This run uses the ASAP7 PDK with modified .lib files. The gates' delay, capacitance and power values were changed, so the results differ from those of the original ASAP7. The other PDK files (.lef, .gds, wire RC) are unchanged.

==> src/rtl/bus_arbiter_rr_pkg.sv <==
// Shared types and helpers for the N-master bus arbiter.
// Arbitration-mode constants, FSM state type and one-hot to index conversion.
package bus_arbiter_rr_pkg;

    localparam int ARB_FIXED = 0;
    localparam int ARB_RR    = 1;
    localparam int MAX_N     = 32;

    typedef enum logic {
        ST_IDLE,
        ST_OWNED
    } arb_state_e;

    // OR-reduction of set-bit indices; exact for one-hot or all-zero input.
    function automatic logic [4:0] onehot_to_index(input logic [MAX_N-1:0] oh);
        logic [4:0] idx;
        idx = '0;
        for (int i = 0; i < MAX_N; i++) begin
            if (oh[i]) idx = idx | 5'(i);
        end
        return idx;
    endfunction

endpackage

==> src/rtl/bus_arbiter_rr_if.sv <==
// Request/grant bundle between the bus requesters and the arbiter.
// The master side drives requests and hold; the slave side is the arbiter.
interface bus_arbiter_rr_if #(
    parameter int N = 4
);
    localparam int IW = $clog2(N);

    logic [N-1:0]  breq;
    logic          bhold;
    logic [N-1:0]  bgnt;
    logic [IW-1:0] grant_id;
    logic          grant_valid;
    logic          timeout;
    logic [IW-1:0] timeout_id;

    modport master (
        output breq, bhold,
        input  bgnt, grant_id, grant_valid, timeout, timeout_id
    );

    modport slave (
        input  breq, bhold,
        output bgnt, grant_id, grant_valid, timeout, timeout_id
    );

endinterface

==> src/rtl/bus_arbiter_rr_picker.sv <==
// Combinational rotating priority picker: the lowest set request at or above ptr wins,
// wrapping modulo N.
module rr_priority_picker #(
    parameter int N = 4
) (
    input  logic [N-1:0]         req,
    input  logic [$clog2(N)-1:0] ptr,
    output logic                 found,
    output logic [$clog2(N)-1:0] win_idx,
    output logic [N-1:0]         win_oh
);
    localparam int IW = $clog2(N);
    localparam int SW = IW + 1;

    logic [2*N-1:0] dbl;
    logic [N-1:0]   rot;
    logic [IW-1:0]  rot_idx;
    logic [SW-1:0]  sum;

    always_comb begin
        dbl     = {req, req} >> ptr;
        rot     = dbl[N-1:0];
        found   = |rot;
        rot_idx = '0;
        for (int i = N - 1; i >= 0; i--) begin
            if (rot[i]) rot_idx = IW'(i);
        end
        // Undo the rotation: the index is taken relative to ptr, modulo N.
        sum = {1'b0, rot_idx} + {1'b0, ptr};
        if (sum >= SW'(N)) sum = sum - SW'(N);
        win_idx = sum[IW-1:0];
        win_oh  = found ? (N'(1) << win_idx) : '0;
    end

endmodule

==> src/rtl/bus_arbiter_rr.sv <==
// N-master bus arbiter with round-robin or fixed priority, registered one-hot grant,
// and a bus-hold tenure watchdog that revokes overlong holds.
module bus_arbiter_rr
    import bus_arbiter_rr_pkg::*;
#(
    parameter int N        = 4,
    parameter int RR_MODE  = 1,
    parameter int MAX_HOLD = 16
) (
    input logic            clock,
    input logic            reset,
    bus_arbiter_rr_if.slave bus
);
    localparam int IW = $clog2(N);
    localparam int CW = (MAX_HOLD > 0) ? $clog2(MAX_HOLD + 1) : 1;
    localparam logic [CW-1:0] HOLD_LAST = (MAX_HOLD > 0) ? CW'(MAX_HOLD - 1) : '0;
    localparam logic [CW-1:0] CNT_MAX   = '1;

    arb_state_e    state, nxt_state;
    logic [N-1:0]  bgnt, nxt_bgnt;
    logic [IW-1:0] grant_id, nxt_grant_id;
    logic          grant_valid, nxt_grant_valid;
    logic          timeout, nxt_timeout;
    logic [IW-1:0] timeout_id, nxt_timeout_id;
    logic [IW-1:0] ptr, nxt_ptr;
    logic [CW-1:0] hold_cnt, nxt_hold_cnt;

    logic          owned, wd_fire, tenure_end;
    logic [N-1:0]  eligible;
    logic [IW-1:0] pick_ptr;
    logic          found;
    logic [IW-1:0] win_idx;
    logic [N-1:0]  win_oh;

    assign owned      = (state == ST_OWNED);
    assign wd_fire    = (MAX_HOLD > 0) && owned && bus.bhold && (hold_cnt == HOLD_LAST);
    assign tenure_end = owned && (!bus.bhold || wd_fire);
    // The finishing owner sits out one arbitration so it cannot immediately re-win.
    assign eligible   = bus.breq & (tenure_end ? ~bgnt : {N{1'b1}});
    assign pick_ptr   = (RR_MODE == ARB_RR) ? ptr : '0;

    rr_priority_picker #(.N(N)) u_picker (
        .req     (eligible),
        .ptr     (pick_ptr),
        .found   (found),
        .win_idx (win_idx),
        .win_oh  (win_oh)
    );

    always_comb begin
        nxt_state       = state;
        nxt_bgnt        = bgnt;
        nxt_grant_id    = grant_id;
        nxt_grant_valid = grant_valid;
        nxt_timeout     = 1'b0;
        nxt_timeout_id  = '0;
        nxt_ptr         = ptr;
        nxt_hold_cnt    = hold_cnt;
        if (!owned || tenure_end) begin
            nxt_hold_cnt = '0;
            if (found) begin
                nxt_state       = ST_OWNED;
                nxt_bgnt        = win_oh;
                nxt_grant_id    = IW'(onehot_to_index(MAX_N'(win_oh)));
                nxt_grant_valid = 1'b1;
                nxt_ptr         = (win_idx == IW'(N - 1)) ? '0 : win_idx + 1'b1;
            end else begin
                nxt_state       = ST_IDLE;
                nxt_bgnt        = '0;
                nxt_grant_id    = '0;
                nxt_grant_valid = 1'b0;
            end
            if (wd_fire) begin
                nxt_timeout    = 1'b1;
                nxt_timeout_id = grant_id;
            end
        end else if (hold_cnt != CNT_MAX) begin
            nxt_hold_cnt = hold_cnt + 1'b1;
        end
    end

    always_ff @(posedge clock or posedge reset) begin
        if (reset) begin
            state       <= ST_IDLE;
            bgnt        <= '0;
            grant_id    <= '0;
            grant_valid <= 1'b0;
            timeout     <= 1'b0;
            timeout_id  <= '0;
            ptr         <= '0;
            hold_cnt    <= '0;
        end else begin
            state       <= nxt_state;
            bgnt        <= nxt_bgnt;
            grant_id    <= nxt_grant_id;
            grant_valid <= nxt_grant_valid;
            timeout     <= nxt_timeout;
            timeout_id  <= nxt_timeout_id;
            ptr         <= nxt_ptr;
            hold_cnt    <= nxt_hold_cnt;
        end
    end

    assign bus.bgnt        = bgnt;
    assign bus.grant_id    = grant_id;
    assign bus.grant_valid = grant_valid;
    assign bus.timeout     = timeout;
    assign bus.timeout_id  = timeout_id;

endmodule

==> src/flat_wrapper.sv <==
// flat-port wrapper written by rule: the top's interface ports become plain ports
module bus_arbiter_rr_flat import bus_arbiter_rr_pkg::*;
#(
    parameter int N        = 4,
    parameter int RR_MODE  = 1,
    parameter int MAX_HOLD = 16
)
  (clock, reset, bus_breq, bus_bhold, bus_bgnt, bus_grant_id, bus_grant_valid, bus_timeout, bus_timeout_id);
  bus_arbiter_rr_if #(.N(N)) bus_i ();
  input logic clock;
  input logic reset;
  input wire logic [$bits(bus_i.breq)-1:0] bus_breq;
  input wire logic [$bits(bus_i.bhold)-1:0] bus_bhold;
  output wire logic [$bits(bus_i.bgnt)-1:0] bus_bgnt;
  output wire logic [$bits(bus_i.grant_id)-1:0] bus_grant_id;
  output wire logic [$bits(bus_i.grant_valid)-1:0] bus_grant_valid;
  output wire logic [$bits(bus_i.timeout)-1:0] bus_timeout;
  output wire logic [$bits(bus_i.timeout_id)-1:0] bus_timeout_id;
  assign bus_i.breq = bus_breq;
  assign bus_i.bhold = bus_bhold;
  assign bus_bgnt = bus_i.bgnt;
  assign bus_grant_id = bus_i.grant_id;
  assign bus_grant_valid = bus_i.grant_valid;
  assign bus_timeout = bus_i.timeout;
  assign bus_timeout_id = bus_i.timeout_id;
  bus_arbiter_rr #(.N(N), .RR_MODE(RR_MODE), .MAX_HOLD(MAX_HOLD)) u_core (.clock(clock), .reset(reset), .bus(bus_i));
endmodule
==> config.mk <==
export PLATFORM = asap7
export DESIGN_NAME = bus_arbiter_rr_flat
export DESIGN_NICKNAME = d
export VERILOG_FILES = /design/src/rtl/bus_arbiter_rr_pkg.sv /design/src/rtl/bus_arbiter_rr_if.sv /design/src/rtl/bus_arbiter_rr_picker.sv /design/src/rtl/bus_arbiter_rr.sv /design/src/flat_wrapper.sv
export SDC_FILE = /design/constraint.sdc
export NUM_CORES = 1
export LEC_CHECK = 0
export BUFFER_PORTS_ARGS = -buffer_cell BUFx4_ASAP7_75t_R
export CAP_MARGIN = 40
export CORE_UTILIZATION = 57
export CORNER = TC
export DETAILED_ROUTE_END_ITERATION = 8
export GPL_ROUTABILITY_DRIVEN = 0
export HOLD_SLACK_MARGIN = 3.0
export PLACE_DENSITY = 0.79
export SYNTH_ARGS = -nofsm -noshare
export SYNTH_HDL_FRONTEND = slang
export SYNTH_SLANG_ARGS = --single-unit
export TC_NLDM_LIB_FILES = /design/modified/asap7sc7p5t_AO_RVT_TT_nldm_211120.lib /design/modified/asap7sc7p5t_INVBUF_RVT_TT_nldm_220122.lib /design/modified/asap7sc7p5t_OA_RVT_TT_nldm_211120.lib /design/modified/asap7sc7p5t_SIMPLE_RVT_TT_nldm_211120.lib /design/modified/asap7sc7p5t_SEQ_RVT_TT_nldm_220123.lib
export TNS_END_PERCENT = 5
==> constraint.sdc <==
# times in ps, capacitances in fF
create_clock -name clock -period 450 [get_ports clock]
set_input_delay 0 -clock clock [delete_from_list [all_inputs] [get_ports clock]]
set_output_delay 0 -clock clock [all_outputs]
set_load 2 [all_outputs]
==> asap7_excerpts/config.mk <==
# From asap7/config.mk (excerpt)
# The design's config.mk overrides what is set with ?=.
export DONT_USE_CELLS          = *x1p*_ASAP7* *xp*_ASAP7*
export DONT_USE_CELLS          += SDF* ICG*
export PLACE_DENSITY ?= 0.60
export MIN_ROUTING_LAYER       ?= M2
export MIN_CLK_ROUTING_LAYER   ?= M4
export MAX_ROUTING_LAYER       ?= M7
==> asap7_excerpts/tech.lef <==
# From asap7/lef/asap7_tech_1x_201209.lef (excerpt)
LAYER M1
  TYPE ROUTING ;
  DIRECTION VERTICAL ;
  PITCH 0.036 ;
  WIDTH 0.018 ;
END M1
LAYER M2
  TYPE ROUTING ;
  DIRECTION HORIZONTAL ;
  WIDTH 0.018 ;
  PITCH 0.045 0.036 ;
END M2
LAYER M3
  TYPE ROUTING ;
  DIRECTION VERTICAL ;
  PITCH 0.036 ;
  WIDTH 0.018 ;
END M3
LAYER M4
  TYPE ROUTING ;
  DIRECTION HORIZONTAL ;
  PITCH 0.048 ;
  WIDTH 0.024 ;
END M4
LAYER M5
  TYPE ROUTING ;
  DIRECTION VERTICAL ;
  PITCH 0.048 ;
  WIDTH 0.024 ;
END M5
LAYER M6
  TYPE ROUTING ;
  DIRECTION HORIZONTAL ;
  PITCH 0.064 ;
  WIDTH 0.032 ;
END M6
LAYER M7
  TYPE ROUTING ;
  DIRECTION VERTICAL ;
  PITCH 0.064 ;
  WIDTH 0.032 ;
  TYPE ROUTING ;
  DIRECTION VERTICAL ;
END M7
# From asap7/lef/asap7sc7p5t_28_R_1x_220121a.lef (excerpt)
SITE asap7sc7p5t
  CLASS CORE ;
  SIZE 0.054 BY 0.270 ;
END asap7sc7p5t
==> asap7_excerpts/setRC.tcl <==
# From asap7/setRC.tcl (excerpt)
# Resistance in kohm and capacitance in fF, per um of wire. Final timing uses extracted values instead.
set_layer_rc -layer M2 -resistance 4.62311E-02 -capacitance 1.84542E-01
set_layer_rc -layer M3 -resistance 3.63251E-02 -capacitance 1.53955E-01
set_layer_rc -layer M4 -resistance 2.03083E-02 -capacitance 1.89434E-01
set_layer_rc -layer M5 -resistance 1.93005E-02 -capacitance 1.71593E-01
set_layer_rc -layer M6 -resistance 1.18619E-02 -capacitance 1.76146E-01
set_layer_rc -layer M7 -resistance 1.25311E-02 -capacitance 1.47030E-01
set_wire_rc -signal -resistance 3.23151E-02 -capacitance 1.73323E-01
set_wire_rc -clock -resistance 5.13971E-02 -capacitance 1.44549E-01
==> asap7_excerpts/modified/cells.lib <==
/* modified .lib (not the original values) */
/* An excerpt, not the whole library; the values are the modified ones that the flow read. Cells:
   for some kinds of gate, the type with the most total area after synthesis of the first run. Some
   cells of the worst setup path after synthesis of the first run are included. Some of that path's
   arcs have their delay table, with only the index points near the path's slews and loads. Where
   several tables fit an arc's edges, the slowest sets its delay; tables that set no delay on this
   path are left out. Further tables are examples, with their first few index points only. Units and
   nominal conditions, the same in each file, are given once. Other cells, attributes and tables are
   omitted. */
/* /design/modified/asap7sc7p5t_AO_RVT_TT_nldm_211120.lib (modified) */
library (asap7sc7p5t_AO_RVT_TT_nldm_211120) {
  delay_model : table_lookup;
  capacitive_load_unit (1,ff);
  leakage_power_unit : "1pW";
  time_unit : "1ps";
  voltage_unit : "1V";
  nom_voltage : 0.7;
  lu_table_template (delay_template_7x7_x1) {
    variable_1 : input_net_transition;
    variable_2 : total_output_net_capacitance;
  }
  power_lut_template (power_template_7x7_x1) {
    variable_1 : input_transition_time;
    variable_2 : total_output_net_capacitance;
  }
  cell (AO21x1_ASAP7_75t_R) {
    area : 0.08748;
    leakage_power () {
      value : 82.5064;
    }
    pin (Y) {
      direction : output;
      function : "(A1 * A2) + (B)";
      internal_power () {
        related_pin : "B";
        when : "(!A1 * !A2)";
        rise_power (power_template_7x7_x1) {
          index_1 ("5, 10");
          index_2 ("0.72, 1.44, 2.88");
          values ( \
            "0.127351, 0.132459, 0.136641", \
            "0.122109, 0.126929, 0.131264" \
          );
        }
      }
    }
    pin (A1) {
      direction : input;
      capacitance : 0.528224;
    }
    pin (A2) {
      direction : input;
      capacitance : 0.541519;
    }
    pin (B) {
      direction : input;
      capacitance : 0.5422;
    }
  }
  cell (AO221x1_ASAP7_75t_R) {
    area : 0.1458;
    pin (Y) {
      direction : output;
      function : "(A1 * A2) + (B1 * B2) + (C)";
      timing () {
        related_pin : "A2";
        timing_sense : positive_unate;
        timing_type : combinational;
        when : "(A1 * B1 * !B2 * !C)";
        cell_fall (delay_template_7x7_x1) {
          index_1 ("10, 20");
          index_2 ("1.44, 2.88, 5.76");
          values ( \
            "45.3106, 53.1514, 66.7754", \
            "48.2574, 56.1133, 69.7213" \
          );
        }
      }
    }
    pin (A1) {
      direction : input;
      capacitance : 0.448314;
    }
    pin (A2) {
      direction : input;
      capacitance : 0.415726;
    }
    pin (B1) {
      direction : input;
      capacitance : 0.491944;
    }
    pin (B2) {
      direction : input;
      capacitance : 0.460706;
    }
    pin (C) {
      direction : input;
      capacitance : 0.457575;
    }
  }
}
/* /design/modified/asap7sc7p5t_INVBUF_RVT_TT_nldm_220122.lib (modified) */
library (asap7sc7p5t_INVBUF_RVT_TT_nldm_211120) {
  lu_table_template (delay_template_7x7_x1) {
    variable_1 : input_net_transition;
    variable_2 : total_output_net_capacitance;
  }
  cell (BUFx6f_ASAP7_75t_R) {
    area : 0.1458;
    pin (Y) {
      direction : output;
      function : "A";
      timing () {
        related_pin : "A";
        timing_sense : positive_unate;
        timing_type : combinational;
        cell_fall (delay_template_7x7_x1) {
          index_1 ("10, 20");
          index_2 ("2.88, 5.76");
          values ( \
            "15.7404, 17.7432", \
            "18.9218, 20.8962" \
          );
        }
      }
    }
    pin (A) {
      direction : input;
      capacitance : 0.938239;
    }
  }
  cell (BUFx8_ASAP7_75t_R) {
    area : 0.17496;
    leakage_power () {
      value : 530.012;
    }
    pin (Y) {
      direction : output;
      function : "A";
    }
    pin (A) {
      direction : input;
      capacitance : 0.664595;
    }
  }
  cell (INVx1_ASAP7_75t_R) {
    area : 0.04374;
    leakage_power () {
      value : 49.1124;
    }
    pin (Y) {
      direction : output;
      function : "!A";
      timing () {
        related_pin : "A";
        timing_sense : negative_unate;
        timing_type : combinational;
        cell_rise (delay_template_7x7_x1) {
          index_1 ("5, 10, 20");
          index_2 ("0.72, 1.44");
          values ( \
            "8.49579, 12.1047", \
            "10.7002, 14.2876", \
            "14.2596, 18.7804" \
          );
        }
      }
    }
    pin (A) {
      direction : input;
      capacitance : 0.51454;
    }
  }
}
/* /design/modified/asap7sc7p5t_OA_RVT_TT_nldm_211120.lib (modified) */
library (asap7sc7p5t_OA_RVT_TT_nldm_211120) {
  lu_table_template (delay_template_7x7_x1) {
    variable_1 : input_net_transition;
    variable_2 : total_output_net_capacitance;
  }
  cell (OA211x2_ASAP7_75t_R) {
    area : 0.11664;
    leakage_power () {
      value : 104.574;
    }
    pin (Y) {
      direction : output;
      function : "(A1 * B * C) + (A2 * B * C)";
    }
    pin (A1) {
      direction : input;
      capacitance : 0.47833;
    }
    pin (A2) {
      direction : input;
      capacitance : 0.50657;
    }
    pin (B) {
      direction : input;
      capacitance : 0.385936;
    }
    pin (C) {
      direction : input;
      capacitance : 0.396365;
    }
  }
  cell (OAI22x1_ASAP7_75t_R) {
    area : 0.1458;
    pin (Y) {
      direction : output;
      function : "(!A1 * !A2) + (!B1 * !B2)";
      timing () {
        related_pin : "B2";
        timing_sense : negative_unate;
        timing_type : combinational;
        when : "(A1 * A2 * !B1)";
        cell_rise (delay_template_7x7_x1) {
          index_1 ("10, 20, 40");
          index_2 ("0.72, 1.44");
          values ( \
            "13.4956, 16.3499", \
            "16.7411, 19.6166", \
            "21.7888, 25.4771" \
          );
        }
      }
    }
    pin (A1) {
      direction : input;
      capacitance : 1.04886;
    }
    pin (A2) {
      direction : input;
      capacitance : 1.18404;
    }
    pin (B1) {
      direction : input;
      capacitance : 0.959173;
    }
    pin (B2) {
      direction : input;
      capacitance : 1.09935;
    }
  }
}
/* /design/modified/asap7sc7p5t_SIMPLE_RVT_TT_nldm_211120.lib (modified) */
library (asap7sc7p5t_SIMPLE_RVT_TT_nldm_211120) {
  lu_table_template (delay_template_7x7_x1) {
    variable_1 : input_net_transition;
    variable_2 : total_output_net_capacitance;
  }
  power_lut_template (power_template_7x7_x1) {
    variable_1 : input_transition_time;
    variable_2 : total_output_net_capacitance;
  }
  cell (AND2x2_ASAP7_75t_R) {
    area : 0.08748;
    leakage_power () {
      value : 115.335;
    }
    pin (Y) {
      direction : output;
      function : "(A * B)";
      timing () {
        related_pin : "A";
        timing_sense : positive_unate;
        timing_type : combinational;
        cell_fall (delay_template_7x7_x1) {
          index_1 ("10, 20, 40, 80");
          index_2 ("1.44, 2.88");
          values ( \
            "20.2043, 23.2069", \
            "23.6402, 26.5343", \
            "29.816, 32.7934", \
            "39.0689, 42.266" \
          );
        }
      }
    }
    pin (A) {
      direction : input;
      capacitance : 0.381828;
    }
    pin (B) {
      direction : input;
      capacitance : 0.415794;
    }
  }
  cell (NAND2x1_ASAP7_75t_R) {
    area : 0.08748;
    leakage_power () {
      value : 69.339;
    }
    pin (Y) {
      direction : output;
      function : "(!A) + (!B)";
      timing () {
        related_pin : "A";
        timing_sense : negative_unate;
        timing_type : combinational;
        cell_rise (delay_template_7x7_x1) {
          index_1 ("5, 10");
          index_2 ("0.72, 1.44, 2.88");
          values ( \
            "11.6224, 14.9423, 21.4175", \
            "13.5436, 16.9725, 23.4261" \
          );
        }
      }
      internal_power () {
        related_pin : "B";
        rise_power (power_template_7x7_x1) {
          index_1 ("5, 10, 20");
          index_2 ("0.72, 1.44, 2.88");
          values ( \
            "0.310232, 0.322573, 0.332568", \
            "0.298027, 0.307696, 0.31888", \
            "0.285954, 0.29331, 0.304454" \
          );
        }
      }
    }
    pin (A) {
      direction : input;
      capacitance : 0.910968;
    }
    pin (B) {
      direction : input;
      capacitance : 0.911105;
    }
  }
  cell (NOR2x1_ASAP7_75t_R) {
    area : 0.08748;
    leakage_power () {
      value : 68.9328;
    }
    pin (Y) {
      direction : output;
      function : "(!A * !B)";
      timing () {
        related_pin : "A";
        timing_sense : negative_unate;
        timing_type : combinational;
        cell_rise (delay_template_7x7_x1) {
          index_1 ("5, 10");
          index_2 ("0.72, 1.44");
          values ( \
            "11.6802, 15.211", \
            "13.5724, 17.1312" \
          );
        }
      }
    }
    pin (A) {
      direction : input;
      capacitance : 0.720979;
    }
    pin (B) {
      direction : input;
      capacitance : 0.73237;
    }
  }
  cell (OR3x1_ASAP7_75t_R) {
    area : 0.08748;
    leakage_power () {
      value : 89.8957;
    }
    pin (Y) {
      direction : output;
      function : "(A) + (B) + (C)";
      timing () {
        related_pin : "C";
        timing_sense : positive_unate;
        timing_type : combinational;
        cell_fall (delay_template_7x7_x1) {
          index_1 ("10, 20, 40, 80");
          index_2 ("0.72, 1.44, 2.88");
          values ( \
            "27.911, 31.364, 37.0762", \
            "29.916, 33.3641, 39.0527", \
            "33.4564, 36.9385, 42.6664", \
            "38.5258, 42.1558, 48.0827" \
          );
        }
      }
    }
    pin (A) {
      direction : input;
      capacitance : 0.473207;
    }
    pin (B) {
      direction : input;
      capacitance : 0.44245;
    }
    pin (C) {
      direction : input;
      capacitance : 0.442678;
    }
  }
  cell (TIEHIx1_ASAP7_75t_R) {
    area : 0.04374;
    leakage_power () {
      value : 0.692698;
    }
    pin (H) {
      direction : output;
      function : "1";
    }
  }
  cell (XOR2x2_ASAP7_75t_R) {
    area : 0.16038;
    leakage_power () {
      value : 126.826;
    }
    pin (Y) {
      direction : output;
      function : "(A * !B) + (!A * B)";
      timing () {
        related_pin : "A";
        timing_sense : positive_unate;
        timing_type : combinational;
        when : "!B";
        cell_rise (delay_template_7x7_x1) {
          index_1 ("5, 10, 20");
          index_2 ("1.44, 2.88, 5.76");
          values ( \
            "35.1639, 41.1276, 51.3483", \
            "37.0054, 42.9649, 53.1855", \
            "40.4198, 46.3516, 56.5365" \
          );
        }
      }
    }
    pin (A) {
      direction : input;
      capacitance : 0.985296;
    }
    pin (B) {
      direction : input;
      capacitance : 1.04007;
    }
  }
}
/* /design/modified/asap7sc7p5t_SEQ_RVT_TT_nldm_220123.lib (modified) */
library (asap7sc7p5t_SEQ_RVT_TT_nldm_220123) {
  lu_table_template (delay_template_7x7) {
    variable_1 : input_net_transition;
    variable_2 : total_output_net_capacitance;
  }
  power_lut_template (passive_power_template_7x1) {
    variable_1 : input_transition_time;
  }
  cell (DFFASRHQNx1_ASAP7_75t_R) {
    area : 0.37908;
    leakage_power () {
      value : 282.784;
    }
    pin (QN) {
      direction : output;
      function : "IQN";
      timing () {
        related_pin : "CLK";
        timing_sense : non_unate;
        timing_type : rising_edge;
        cell_fall (delay_template_7x7) {
          index_1 ("5, 10");
          index_2 ("0.72, 1.44, 2.88, 5.76");
          values ( \
            "68.0112, 75.5729, 87.3809, 104.839", \
            "70.2361, 77.8153, 89.629, 107.087" \
          );
        }
      }
    }
    pin (CLK) {
      direction : input;
      capacitance : 0.444383;
      internal_power () {
        when : "(!D * !RESETN * !SETN * !QN)";
        rise_power (passive_power_template_7x1) {
          index_1 ("5, 10, 20");
          values ( \
            "0.280365, 0.277313, 0.272189" \
          );
        }
      }
    }
    pin (D) {
      direction : input;
      capacitance : 0.539212;
    }
    pin (RESETN) {
      direction : input;
      capacitance : 0.710198;
    }
    pin (SETN) {
      direction : input;
      capacitance : 1.03627;
    }
    ff (IQN,IQNN) {
      clear : "!SETN";
      clocked_on : "CLK";
      next_state : "!D";
      preset : "!RESETN";
    }
  }
}
(results with the modified .lib)
# Word level (Yosys, flattened, before mapping)
# Index checks and enable logic that the tools add are counted.
[totals]
reg_bits = 17
in_bits = 7
output_inout_bits = 10
elab_cells = 49
[classes]
addsub = 4
order_cmp = 1
eq_ne = 3
shift = 2
n_mux = 20
n_bitwise = 2
n_reduce_logical = 10
[op_table]
columns = ["cell", "n"]
rows = [
  ["2-bit two-way mux", 11],
  ["4-bit two-way mux", 3],
  ["5-bit two-way mux", 2],
  ["8-bit by 2-bit >> shifter with 4-bit output", 1],
  ["5-bit by 1-bit adder with 5-bit output (second input constant)", 1],
  ["5-bit by 4-bit equality test with 1-bit output (second input constant)", 1],
  ["5-bit != test (second input constant)", 1],
  ["4-bit bitwise AND", 1],
  ["1-bit two-way mux", 4],
  ["4-bit inverter", 1],
  ["4-bit OR reduction", 1],
  ["1-bit by 2-bit left shift with 4-bit output (first input constant)", 1],
  ["2-bit by 2-bit adder with 3-bit output", 1],
  ["3-bit greater-or-equal comparator (second input constant)", 1],
  ["1-bit logical AND", 3],
  ["2-bit by 1-bit adder with 2-bit output (second input constant)", 1],
  ["2-bit equality test (second input constant)", 1],
  ["1-bit logical NOT", 2],
  ["1-bit logical OR", 2],
  ["2-bit AND reduction", 1],
  ["2-bit nonzero test", 1],
  ["2-bit by 1-bit subtractor with 2-bit output (second input constant)", 1],
]

# Depth between registers and ports, before layout
# Gate-level depths: netlist of the first run.
[depth]
word_depth = 20
depth_mapped = 9
depth_no_buf = 7

# Hierarchy
# A second synthesis of the first run with hierarchy kept.
[hier_totals]
hier_cells = 120
hier_area_um2 = 15.659
[modules_own_cells]
columns = ["module", "instances", "cells_each", "area_per_inst_um2", "seq_area_each_um2"]
rows = [
  ["bus_arbiter_rr", 1, 85, 12.247, 6.444],
  ["rr_priority_picker", 1, 35, 3.412, 0.000],
]

# Worst setup path after synthesis of the first run
# OpenSTA, ideal clock, no wires.
[synth_timing]
path_type = "register -> register"
startpoint = "reg u_core.hold_cnt[0]"
endpoint = "reg u_core.bgnt[1] (netlist: u_core.bus.bgnt[1])"
setup_ps = 36.6
arrival_ps = 349.7
t_required_ps = 413.4
path_slack_ps = 63.7
stages_incl_launch_ff = 9
n_path_buf = 1
synth_period_minus_slack_ps = 386.3
cell_sequence = "DFFASRHQNx1 > OR3x1 > BUFx6f > OR5x1 > AND2x2 > AO221x1 > AO21x1 > OR3x1 > OAI22x1"
[synth_between]
elab_chain_len = 17
elab_cells_between_ends = 20
classes_between = "add/sub: 2; order compare: 1; eq/ne: 1; shift: 2; mux: 8; bitwise: 1; reduce/logical: 5"
[synth_rtl]
columns = ["item", "line_no", "source"]
rows = [
  ["start: declaration", "bus_arbiter_rr.sv:26", "logic [CW-1:0] hold_cnt, nxt_hold_cnt;"],
  ["start signal: assignment", "bus_arbiter_rr.sv:100", "hold_cnt <= nxt_hold_cnt;"],
  ["5-bit by 4-bit equality test with 1-bit output (*)", "bus_arbiter_rr.sv:36", "assign wd_fire = (MAX_HOLD > 0) && owned && bus.bhold && (hold_cnt == HOLD_LAST);"],
  ["1-bit logical AND (*)", "bus_arbiter_rr.sv:36", ""],
  ["1-bit logical OR (*)", "bus_arbiter_rr.sv:37", "assign tenure_end = owned && (!bus.bhold || wd_fire);"],
  ["1-bit logical AND (*)", "bus_arbiter_rr.sv:37", ""],
  ["4-bit two-way mux", "bus_arbiter_rr.sv:39", "assign eligible = bus.breq & (tenure_end ? ~bgnt : {N{1'b1}});"],
  ["4-bit bitwise AND", "bus_arbiter_rr.sv:39", ""],
  ["8-bit by 2-bit >> shifter with 4-bit output", "bus_arbiter_rr_picker.sv:21", "dbl = {req, req} >> ptr;"],
  ["2-bit two-way mux (4 in series)", "bus_arbiter_rr_picker.sv:26", "if (rot[i]) rot_idx = IW'(i);"],
  ["2-bit by 2-bit adder with 3-bit output", "bus_arbiter_rr_picker.sv:29", "sum = {1'b0, rot_idx} + {1'b0, ptr};"],
  ["3-bit greater-or-equal comparator / 2-bit by 1-bit subtractor with 2-bit output (equally long branches)", "bus_arbiter_rr_picker.sv:30", "if (sum >= SW'(N)) sum = sum - SW'(N);"],
  ["2-bit two-way mux", "bus_arbiter_rr_picker.sv:30", ""],
  ["1-bit by 2-bit left shift with 4-bit output", "bus_arbiter_rr_picker.sv:32", "win_oh = found ? (N'(1) << win_idx) : '0;"],
  ["4-bit two-way mux", "bus_arbiter_rr_picker.sv:32", ""],
  ["4-bit two-way mux", "bus_arbiter_rr.sv:61", "if (found) begin"],
  ["end signal: assignment", "bus_arbiter_rr.sv:94", "bgnt <= nxt_bgnt;"],
  ["end: declaration", "bus_arbiter_rr.sv:20", "logic [N-1:0] bgnt, nxt_bgnt;"],
]
# Mark *: on every way between the ends. The rest lies on a longest branch, timed or not.
# A chain may end at the register's enable or synchronous reset.

# Worst setup path after layout of the first run
[layout_timing]
startpoint = "reg u_core.hold_cnt[0]"
endpoint = "reg u_core.bgnt[3] (netlist: u_core.bus.bgnt[3])"
# Same word-level chain as after synthesis.

# Cells and area after synthesis of the first run, for the excerpt's cell types
[synth_cell_usage]
columns = ["cell_type", "n", "area_um2"]
rows = [
  ["DFFASRHQNx1", 17, 6.444],
  ["AO21x1", 13, 1.137],
  ["NAND2x1", 10, 0.875],
  ["OR3x1", 8, 0.700],
  ["AND2x2", 7, 0.612],
  ["INVx1", 14, 0.612],
  ["NOR2x1", 5, 0.437],
  ["BUFx8", 2, 0.350],
  ["AO221x1", 2, 0.292],
  ["BUFx6f", 2, 0.292],
  ["OA211x2", 2, 0.233],
  ["XOR2x2", 1, 0.160],
  ["OAI22x1", 1, 0.146],
  ["TIEHIx1", 1, 0.044],
  ["other types (17)", 42, 4.505],
  ["total", 127, 16.840],
]

# Cell delays on the worst setup path before layout of the first run
# OpenSTA, ideal clock, no wires.
[synth_launch]
path_type = "register -> register"
launch_clk_at_ps = 0.0
[synth_arcs]
columns = ["cell_type", "arc", "edges", "in_slew_ps", "fanout", "output_load_fF", "arc_delay_ps", "t_out_ps"]
rows = [
  ["DFFASRHQNx1", "CLK->QN", "rise->fall", 0.0, 4, 2.33, 80.6, 80.6],
  ["OR3x1", "C->Y", "fall->fall", 44.4, 1, 0.94, 35.1, 115.7],
  ["BUFx6f", "A->Y", "fall->fall", 13.6, 8, 4.17, 17.8, 133.5],
  ["OR5x1", "E->Y", "fall->fall", 8.4, 4, 2.19, 52.3, 185.8],
  ["AND2x2", "A->Y", "fall->fall", 26.2, 5, 2.43, 27.6, 213.4],
  ["AO221x1", "A2->Y", "fall->fall", 12.5, 2, 1.58, 46.8, 260.2],
  ["AO21x1", "A1->Y", "fall->fall", 23.7, 2, 0.87, 34.4, 294.6],
  ["OR3x1", "C->Y", "fall->fall", 14.6, 3, 2.86, 37.9, 332.5],
  ["OAI22x1", "B2->Y", "fall->rise", 25.0, 1, 0.54, 17.2, 349.7],
]
[synth_capture]
arrival_ps = 349.7
t_required_ps = 413.4
path_slack_ps = 63.7

(results with the modified .lib)
==> impl.org, run 1 <==
** Synth
- Flip-flop and latch count after synthesis :: 17
- Counting every instance in the synthesized netlist gives 127.
- Post-synthesis cell type count :: 31
- In this run the mean area of a mapped cell was 0.133 sq um.
- The area fraction in compound gates after synthesis came to 0.226.
- Simple-gate share of the synthesized area :: 0.272
- Share of synthesized cell area in full adder, half adder and majority cells :: 0
- Commonest register cell after synthesis :: DFFASRHQNx1
- For this run, the number of Yosys warnings is 1.
- Of the total synthesized cell area, the portion taken by XOR and XNOR cells is 0.00952.
- The synthesized netlist occupies a cell area of 16.8 sq um.
- Sequential share of the synthesized area :: 0.383
- Combinational family with the most area after synthesis :: simple AND/OR/NAND/NOR gates
- Async set-reset flop share out of synthesis :: 1.00

** Global routing
- The number of global-route vias before repair is 1187.
- Congestion Overflow GR :: 0
- Wire length of the first global-routing pass :: 551 um
- Entering global routing, the biggest net connects 18 pins.
- Across every metal layer, demand over resource in global routing totals 0.0752.

** CTS
- Clock buffer count from CTS :: 3
- CTS built an H-tree with a depth of 1.
- TritonCTS sink count :: 17
- Number of resized instances in the post-cts repair step :: 0
- CTS tree :: built
- Worst skew pair latency :: 39 ps
- After clock tree synthesis, the setup repair step added 0 buffers.
- Clock root buffer master :: BUFx2
- Buffers inserted to repair hold after CTS numbered 3.
- Clock transition at the registers of the reported paths :: 26 ps
- Number of buffers between clock root and the deepest sink :: 2

** Power
- Leakage component of the power :: 11.8 nW
- Total Power :: 0.186 mW
- VDD sags by at most 0.00604 V.
- Power per cell area :: 9390 mW/mm^2

** Setup path
- The worst setup path is launched from a flop.
- STA puts the critical path data arrival time at 426 ps.
- Of all nets on the critical path, the largest fanout is 8.
- In this run the critical register-to-register path is captured at u_core.bus.bgnt[3].
- Worst reg-to-reg setup slack :: 41 ps
- Critical path startpoint :: u_core.hold_cnt[0]
- Cell depth of the worst flop-to-flop path :: 7
- The setup path with the least slack is of type reg2reg.
- STA classifies the critical path endpoint as a flop.
- Data on the critical path is required at its endpoint by 467 ps.
- Startpoint of the worst-slack reg-to-reg timing path :: u_core.hold_cnt[0]

** Timing
- Number of hold-slack violations in the final timing report :: 0
- Between clock sinks in the finished design, the worst skew comes to 3.19 ps.
- Tcrit/Tclk final :: 0.908
- Setup violations remaining at the end of the flow were counted as 0.
- The routed design could run at a clock period as short as 409 ps.
- In this run the tightest slew margin relative to its limit is 0.495.
- Max Transition Viols Final :: 0
- Timing would allow up to 2450 MHz.
- Setup repair after global routing left no endpoint under its margin.
- For the pin with the worst max-slew slack, the measured transition is 162 ps.
- Sum of negative setup slack :: 0 ps

** Place
- # port buffers :: 16
- Once detailed placement completed, the half-perimeter wirelength came to 259 um.

** Route
- First-pass iteration count of the detailed router :: 3
- Total vias in the final route :: 1281
- Antenna-violating nets left :: 0
- After detailed routing, the number of remaining DRC violations is 0.
- Routed wire length :: 326 um
- Dividing the detail-routed via count by the number of cells gives 6.57.
- After the first detailed-routing iteration, the DRC count stood at 29.
- After detailed routing, the average wire length per cell comes to 1.67 um.

** Floorplan
- The floorplan step defined a core boundary enclosing 27.7 sq um.
- The floorplan step defined a die boundary enclosing 55.3 sq um.
- From bottom edge to top edge, the die measures 7.44 um.
- Count of standard-cell rows :: 19
- Ports placed on the boundary :: 17
- Die width :: 7.44 um
- The initial utilization of the core area, before any placement, comes to 0.608.

** Outcome
- The flow ran to the end, and the final reports show no timing, DRC or antenna violations.

** Finish
- Antenna cells :: 0
- Share of cells above drive strength 1 :: 0.280
- Synthesis-to-layout area growth :: 17.4%
- The top cell types in the final layout, fill and taps aside, are DFFASRHQNx1 (17), TIEHIx1 (17), BUFx4 (16).
- Final Util :: 0.714
- After the last flow step, the layout net total stands at 165.

** Min path
- Tightest Hold Check Type :: in2async

** Flow run
- The tool flagged a number of max-cap violations equal to 0.
state kept, by name, summed over array words and instances (netlist names):
| register | flops |
|---|---|
| u_core.hold_cnt | 5 |
| u_core.bus.bgnt | 4 |
| u_core.bus.grant_id | 2 |
| u_core.bus.timeout_id | 2 |
| u_core.pick_ptr | 2 |
| u_core.bus.grant_valid | 1 |
| u_core.bus.timeout | 1 |
report_power, final:
part	total (mW)	switching (mW)	leakage, nW	internal [mW]
Clock	0.0221	0.0136	0.301	0.00846
Combinational	0.0980	0.0400	8.84	0.0580
Sequential	0.0655	0.0144	2.64	0.0512
Total	0.186	0.0680	11.8	0.118
how the worst max path moves through the flow:
| stage | cells past startpoint | endpoint | slack (ps) |
|---|---|---|---|
| CTS | 7 | u_core.bus.bgnt[3] | 48 |
| floorplan | 8 | u_core.bus.bgnt[1] | 64 |
| detailed placement | 7 | u_core.bus.bgnt[3] | 44 |
| global placement | 7 | u_core.bus.bgnt[1] | 53 |
| global route | 7 | u_core.bus.bgnt[3] | 30 |
| finish | 7 | u_core.bus.bgnt[3] | 41 |
cells in the mapped netlist (all sizes together) (3+ instances only):
master,n,area [sq um]
AO32,9,1.05
AO21,13,1.14
NAND2,10,0.875
AND3,6,0.525
DFFASRHQN,17,6.44
OR5,4,0.467
NOR2,5,0.437
OR2,3,0.321
INV,17,0.787
AND2,8,0.758
OR3,9,0.802
BUF,9,1.02
metal layers:
metal | track usage | wire, um | vias up
M7 | 0 | 0 | -
M6 | 0 | 0 | 0
M5 | 0.0200 | 8 | 0
M4 | 0.0246 | 37 | 9
M3 | 0.152 | 172 | 116
M2 | 0.170 | 108 | 669
M1 | - | - | 487
cell families (layout without fill, tap and decap cells):
group           count (synthesis)  after routing
compound gates                 35             35
xor+xnor                        1              1
buf+inv                        26             40
flops                          17             17
other cells                     1             17
simple gates                   47             47
worst max-delay path, stage by stage, from the launching register on:
cell,delay (ps)
DFFASRHQNx1,96
OR3x1,51
OR5x1,59
AO32x1,63
AO21x1,41
AOI21x1,16
OR4x1,25
AO32x1,33
layout make-up:
type                            count  area [sq um]
Clock buffer                        3         0.219
Clock inverter                      1        0.0729
Fill cell                         163          7.93
Inverter                           17         0.787
Multi-Input combinational cell     83          8.54
Sequential cell                    17          6.44
Tap cell                           38          1.11
Tie cell                           17         0.744
Timing Repair Buffer               19          1.85
stage by stage:
step | worst slack (ps) | cells | cell area, sq um | hold WS, ps
2_1_floorplan | 63.7 | 143 | 17.5 | 9.28
3_3_place_gp | 53.1 | 188 | 19.3 | 31.7
3_5_place_dp | 44.5 | 188 | 19.3 | 33.0
4_1_cts | 47.7 | 195 | 19.8 | 5.35
5_1_grt | 30.3 | 195 | 19.8 | 7.23
6_report | 41.2 | 195 | 19.8 | 3.59
(Power assumes the default switching activity.)
==> run 2: changes to the inputs <==
CORE_UTILIZATION = 25   (was 57)
GPL_TIMING_DRIVEN = 0   (was default)
PLACE_DENSITY = 0.43   (was 0.79)
clock period = 370 ps   (was 450 ps; I/O delays follow)
(results with the modified .lib)
==> impl.org, run 2 (synthesized netlist as in run 1, its figures left out) <==
** Timing
- Worst max-slew margin expressed relative to the limit :: 0.465
- Clock skew on the completed layout was measured at 3.58 ps.
- Worst-margin pin slew :: 171 ps
- Setup repair after global routing missed its margin :: true
- The count of endpoints failing hold in the final timing report came to 0.
- Sum of negative setup slack :: -10.5 ps
- Final hold analysis gives a worst-case slack of 5.40 ps.
- Across all setup checks in the final design, the least slack found is -6.69 ps.
- Dividing the final minimum period by the clock period gives 1.02.
- Setup violations remaining at the end of the flow were counted as 2.
- The number of pins with negative max-slew slack in the final report was 0.
- Min cycle time layout :: 377 ps
- Derived from the worst setup path, the maximum achievable clock frequency is 2650 MHz.

** Setup path
- Setup CP Type :: reg2reg
- WP data arrival :: 397 ps
- Family with the most delay on the worst path :: compound AO/OA/AOI/OAI gates
- Worst EP required :: 390 ps
- Of all nets on the critical path, the largest fanout is 5.
- Cell with the biggest individual delay on the critical path :: DFFASRHQNx1
- By instance count, the cell type seen most on the critical path is AO32x1.
- The number of cells on the worst reg-to-reg path is 8.
- In this run the worst setup path begins at u_core.hold_cnt[2].
- The worst setup path is captured at a flop.
- For flop-to-flop paths, the worst setup slack is -7 ps.
- Crit path launch type :: flop
- Cell-by-cell trace of the critical path :: OR3x1 -> OR5x1 -> AO32x1 -> BUFx3 -> AO21x1 -> AOI21x1 -> OR4x1 -> AO32x1
- Count of buffering cells on the critical path with inverters included :: 1
- In this run the critical register-to-register path is captured at u_core.bus.bgnt[3].
- CP peak stage delay :: 83 ps
- Startpoint of the worst-slack reg-to-reg timing path :: u_core.hold_cnt[2]

** Floorplan
- In this run the horizontal extent of the chip is 10.2 um.
- The floorplan step set the die height to 10.2 um.
- The die covers 104 sq um.
- Count of standard-cell rows :: 30
- The floorplan step defined a core boundary enclosing 66.0 sq um.
- For this design the top-level I/O count stands at 17.
- Initial core utilization :: 0.255

** Route
- First-pass iteration count of the detailed router :: 2
- The detailed router finished its first iteration with 19 violations.
- Routed wire length :: 386 um
- Total vias in the final route :: 1393
- Number of vias per cell :: 5.83
- In the routed design, unresolved DRC markers number 0.
- Mean routed wirelength per cell :: 1.62 um
- Antenna-violating nets left :: 0

** Power
- Leakage component of the power :: 16.0 nW
- The design draws 0.253 mW.
- For this design the ratio of total power to cell area is 11200 mW/mm^2.
- Across the VDD grid, the largest voltage drop is 0.00191 V.

** Global routing
- The number of global-route vias before repair is 1326.
- Total global routing track utilization :: 0.0482
- The first global-routing pass estimated 625 um of wire.
- Pin count of the biggest net entering global routing :: 18
- Global routing finished with a remaining overflow of 0.

** CTS
- TritonCTS sink count :: 17
- TritonCTS created 3 clock buffers.
- Clock latency on the worst-skew pair, taken at its later pin, is 39 ps.
- In this run the clock root is driven by a BUFx2.
- In this run the deepest clock path goes through 2 buffers.
- TritonCTS built the clock tree.
- In this run the number of H-tree levels came out at 1.
- Clock transition at the registers of the reported paths :: 28 ps

** Place
- Placed Instance Area :: 20.9 sq um
- # port buffers :: 16
- Placed cells :: 219
- At the placement stage, the worst setup path has a slack of -39.9 ps.
- Half-perimeter wire length after detailed placement :: 283 um

** Finish
- Post-layout net count :: 187
- The largest registers in the layout are u_core.hold_cnt: 5 flops, u_core.bus.bgnt: 4 flops.
- Highest-count cells in the layout ignoring fill and taps :: DFFASRHQNx1 (17), TIEHIx1 (17), BUFx4 (16), BUFx3 (16), INVx1 (14)
- Final non-filler cell total :: 239
- For this run, the share of the core covered by cells in the final layout is 0.344.
- The finished cells cover 22.7 sq um.
- Compared with the post-synthesis result, the final layout area differs by 34.9%.
- Register with the most flip-flops :: u_core.hold_cnt
- Share of cells above drive strength 1 :: 0.374
- Largest register FFs :: 5
- 0 antenna diodes ended up in the layout.

** Outcome
- The final reports fail on negative setup slack.
- The run finished, with violations left.

** Min path
- The min-delay analysis places its worst path in the category in2async.

** Flow run
- Max-cap violations in this run came to 0.
==> run 2: power breakdown <==
group / internal, mW / leakage (nW) / switching, mW / total, mW
sequential: 0.0621 / 2.64 / 0.00833 / 0.0705
combinational: 0.0929 / 13.1 / 0.0619 / 0.155
clock: 0.0103 / 0.301 / 0.0177 / 0.0280
==> run 2: routing by layer <==
metal / wire [um] / part of all wire / global-route usage
M5: 12 / 0.031 / 0.0204
M3: 193 / 0.50 / 0.100
M6: 0 / 0 / 0
M2: 162 / 0.42 / 0.105
M7: 0 / 0 / 0
M4: 18 / 0.047 / 0.00761
==> run 2: repair_timing <==
| action | CTS | global route |
|---|---|---|
| gates resized for setup | 1 | 1 |
| setup buffers | 11 | 6 |
| hold endpoints to repair | 22 | 0 |
| endpoints found under the setup margin | 7 | 7 |
| pin swaps | 20 | 15 |
| hold buffers | 2 | 0 |
==> run 2: how the worst max path moves through the flow <==
stage,endpoint,slack [ps],depth (start not counted)
floorplan,u_core.bus.bgnt[3],-14,9
global placement,u_core.bus.bgnt[3],-41,9
detailed placement,u_core.bus.bgnt[3],-40,9
CTS,u_core.pick_ptr[1],-13,8
global route,u_core.bus.bgnt[3],-17,8
finish,u_core.bus.bgnt[3],-7,8
==> run 2: area by class of cell <==
cell class                      count  area, sq um
Buffer                              6        0.714
Clock inverter                      1       0.0729
Multi-Input combinational cell     83         8.66
Inverter                           17        0.787
Sequential cell                    17         6.44
Tie cell                           17        0.744
Tap cell                           60         1.75
Clock buffer                        3        0.219
Fill cell                         379         43.3
Timing Repair Buffer               35         3.32
==> run 2: worst register-to-register path: stages (launching register included) <==
cell	delay, ps
DFFASRHQNx1	83
OR3x1	42
OR5x1	61
AO32x1	49
BUFx3	21
AO21x1	30
AOI21x1	17
OR4x1	21
AO32x1	34
==> run 3: changes to the inputs <==
CORE_UTILIZATION = 29   (was 25)
PLACE_DENSITY = 0.48   (was 0.43)
TNS_END_PERCENT = 30   (was 5)
(results with the modified .lib)
==> impl.org, run 3 (synthesized netlist as in run 1, its figures left out) <==
** Finish
- Synthesis-to-layout area growth :: 35.2%
- Leaving out fill and tap cells, the most frequent cells in the layout are BUFx3 (17), DFFASRHQNx1 (17), TIEHIx1 (17).
- Number of filler cells placed in the layout :: 292
- The net count of the finished layout is 188.
- 0 antenna diodes ended up in the layout.
- Area taken by multi-input logic gates :: 8.94 sq um
- Total non-filler cell area in the finished layout :: 22.8 sq um
- Of the cells placed in the final design, the portion with a size suffix greater than 1 is 0.378.
- Register with the most flip-flops :: u_core.hold_cnt
- Area of all sequential standard cells :: 6.44 sq um
- The largest registers in the layout are u_core.hold_cnt: 5 flops, u_core.bus.bgnt: 4 flops.
- Final Util :: 0.413
- Largest register FFs :: 5

** Floorplan
- Core area :: 55.1 sq um
- Chip height :: 9.62 um
- Initial core utilization :: 0.306
- Die width :: 9.62 um
- The floorplan step defined a die boundary enclosing 92.5 sq um.
- During I/O placement, the number of pins put on the boundary was 17.
- Count of standard-cell rows :: 27

** Setup path
- For the worst setup path, the data arrival time is 395 ps.
- For the worst setup path, the data required time is 385 ps.
- The critical path goes through OR3x1 -> OR5x1 -> AND2x4 -> AO221x1 -> AO21x1 -> OR3x1 -> OAI22x1.
- The worst setup path is of the reg2reg kind.
- Most common cell type on the critical path :: OR3x1
- The worst setup path is launched from a flop.
- Cell depth of the worst flop-to-flop path :: 7
- In this design, the stage delay of the slowest critical-path cell is 84 ps.
- Of all nets on the critical path, the largest fanout is 5.
- Cell with the biggest individual delay on the critical path :: DFFASRHQNx1
- CP Capture Type :: flop

** Timing
- Tcrit/Tclk final :: 1.03
- Worst-margin pin slew :: 175 ps
- The worst path in the final design needs a cycle of 380 ps, including I/O delays and setup.
- Max Transition Viols Final :: 0
- Final critical-path setup slack :: -9.90 ps
- Worst clock skew :: 3.95 ps
- Achievable clock frequency :: 2630 MHz
- Worst hold slack across all endpoints :: 7.68 ps
- In this run the tightest slew margin relative to its limit is 0.452.
- Setup repair after global routing missed its margin :: true
- Number of hold-slack violations in the final timing report :: 0
- Final setup fails :: 5

** Flow run
- Across the run, the number of max-cap violations was 0.

** Global routing
- For this run the aggregate overflow at the end of global routing stands at 0.
- Pin count of the biggest net entering global routing :: 18
- Wire length of the first global-routing pass :: 585 um
- Total global routing track utilization :: 0.0506
- The number of global-route vias before repair came to 1314.

** Place
- Placed Instance Area :: 20.7 sq um
- Input and output buffers added on the ports amount to 16.
- After legalization and detailed placement, the total HPWL measured 269 um.

** Route
- Antenna-violating nets left :: 0
- Mean routed wirelength per cell :: 1.61 um
- First-pass iteration count of the detailed router :: 2
- Total vias in the final route :: 1408
- After detailed routing, the total wire length is 377 um.
- In the routed layout, each cell is associated on average with a via count of 6.02.
- In this run, the number of DRC markers left after iteration 0 of detailed routing was 22.
- In the routed design, unresolved DRC markers number 0.

** Power
- The design draws 0.260 mW.
- Power spread over the standard cell area amounts to 11400 mW/mm^2.
- The analysis attributes to cell leakage a power of 16.0 nW.
- IR analysis of the VDD net gives a maximum drop of 0.00183 V.

** CTS
- Clock latency on the worst-skew pair, taken at its later pin, is 39 ps.
- The number of clock buffers added by TritonCTS is 3.
- TritonCTS sink count :: 17
- Level count of the clock H-tree :: 1
- In this run the deepest clock path goes through 2 buffers.
- Clock root buffer master :: BUFx2
- Clock transition at the registers of the reported paths :: 28 ps
- TritonCTS built the clock tree.

** Min path
- The min-delay analysis places its worst path in the category in2async.

** Outcome
- The run finished, with violations left.
- Violated checks :: negative setup slack
run 3: path summary, 6_finish.rpt:
check / from / end / slack [ps]
max: u_core.hold_cnt[0] / u_core.bus.bgnt[1] / -10
min: reset / u_core.bus.grant_valid / 8
max reg2reg: u_core.hold_cnt[0] / u_core.bus.bgnt[1] / -10
min reg2reg: u_core.bus.grant_id[1] / u_core.bus.timeout_id[1] / 73
max in group asynchronous: reset / u_core.bus.timeout_id[1] / 327
min in group clock: bus_bhold / u_core.hold_cnt[4] / 9
run 3: where the power goes:
| part | internal (mW) | switching, mW |
|---|---|---|
| Combinational | 0.0977 | 0.0637 |
| Clock | 0.0103 | 0.0169 |
| Sequential | 0.0622 | 0.00892 |
| Total | 0.170 | 0.0896 |
run 3: layer usage:
metal	vias up	global-route usage	routed length, um
M1	536	-	-
M2	791	0.113	152
M3	72	0.106	188
M4	9	0.0178	30
M5	0	0.00667	6
M6	0	0	0
M7	-	0	0
run 3: area by class of cell:
class | count | share of cell area
multi-input cells | 84 | 0.393
flip-flops and latches | 17 | 0.283
repair buffers | 35 | 0.143
well taps | 54 | 0.0692
inverters | 17 | 0.0346
tie cells | 17 | 0.0327
plain buffers | 6 | 0.0314
clock buffers | 3 | 0.00961
clock inverters | 1 | 0.00320
run 3: worst max-delay path, delay by kind of cell (launching register included):
kind | cells | cell delay, ps
and+or+nand+nor | 4 | 175
AOI/OAI and AO/OA | 3 | 95
DFF | 1 | 84
run 3: through the flow:
stage	TNS (ps)	worst slack [ps]	std cells
2_1_floorplan	-43.2	-14.5	143
6_report	-15.5	-9.90	234
4_1_cts	-13.2	-5.13	232
5_1_grt	-67.7	-18.2	234
3_5_place_dp	-175	-37.7	213
3_3_place_gp	-153	-34.1	213
run 3: repair_timing:
action                                 in CTS  in global routing
resized for setup                           3                  1
cloned                                      1                  0
endpoints found under the hold margin      20                  0
setup endpoints to repair                   7                  7
hold buffers                                2                  0
setup buffers                              14                  3
pin swaps                                  22                 13
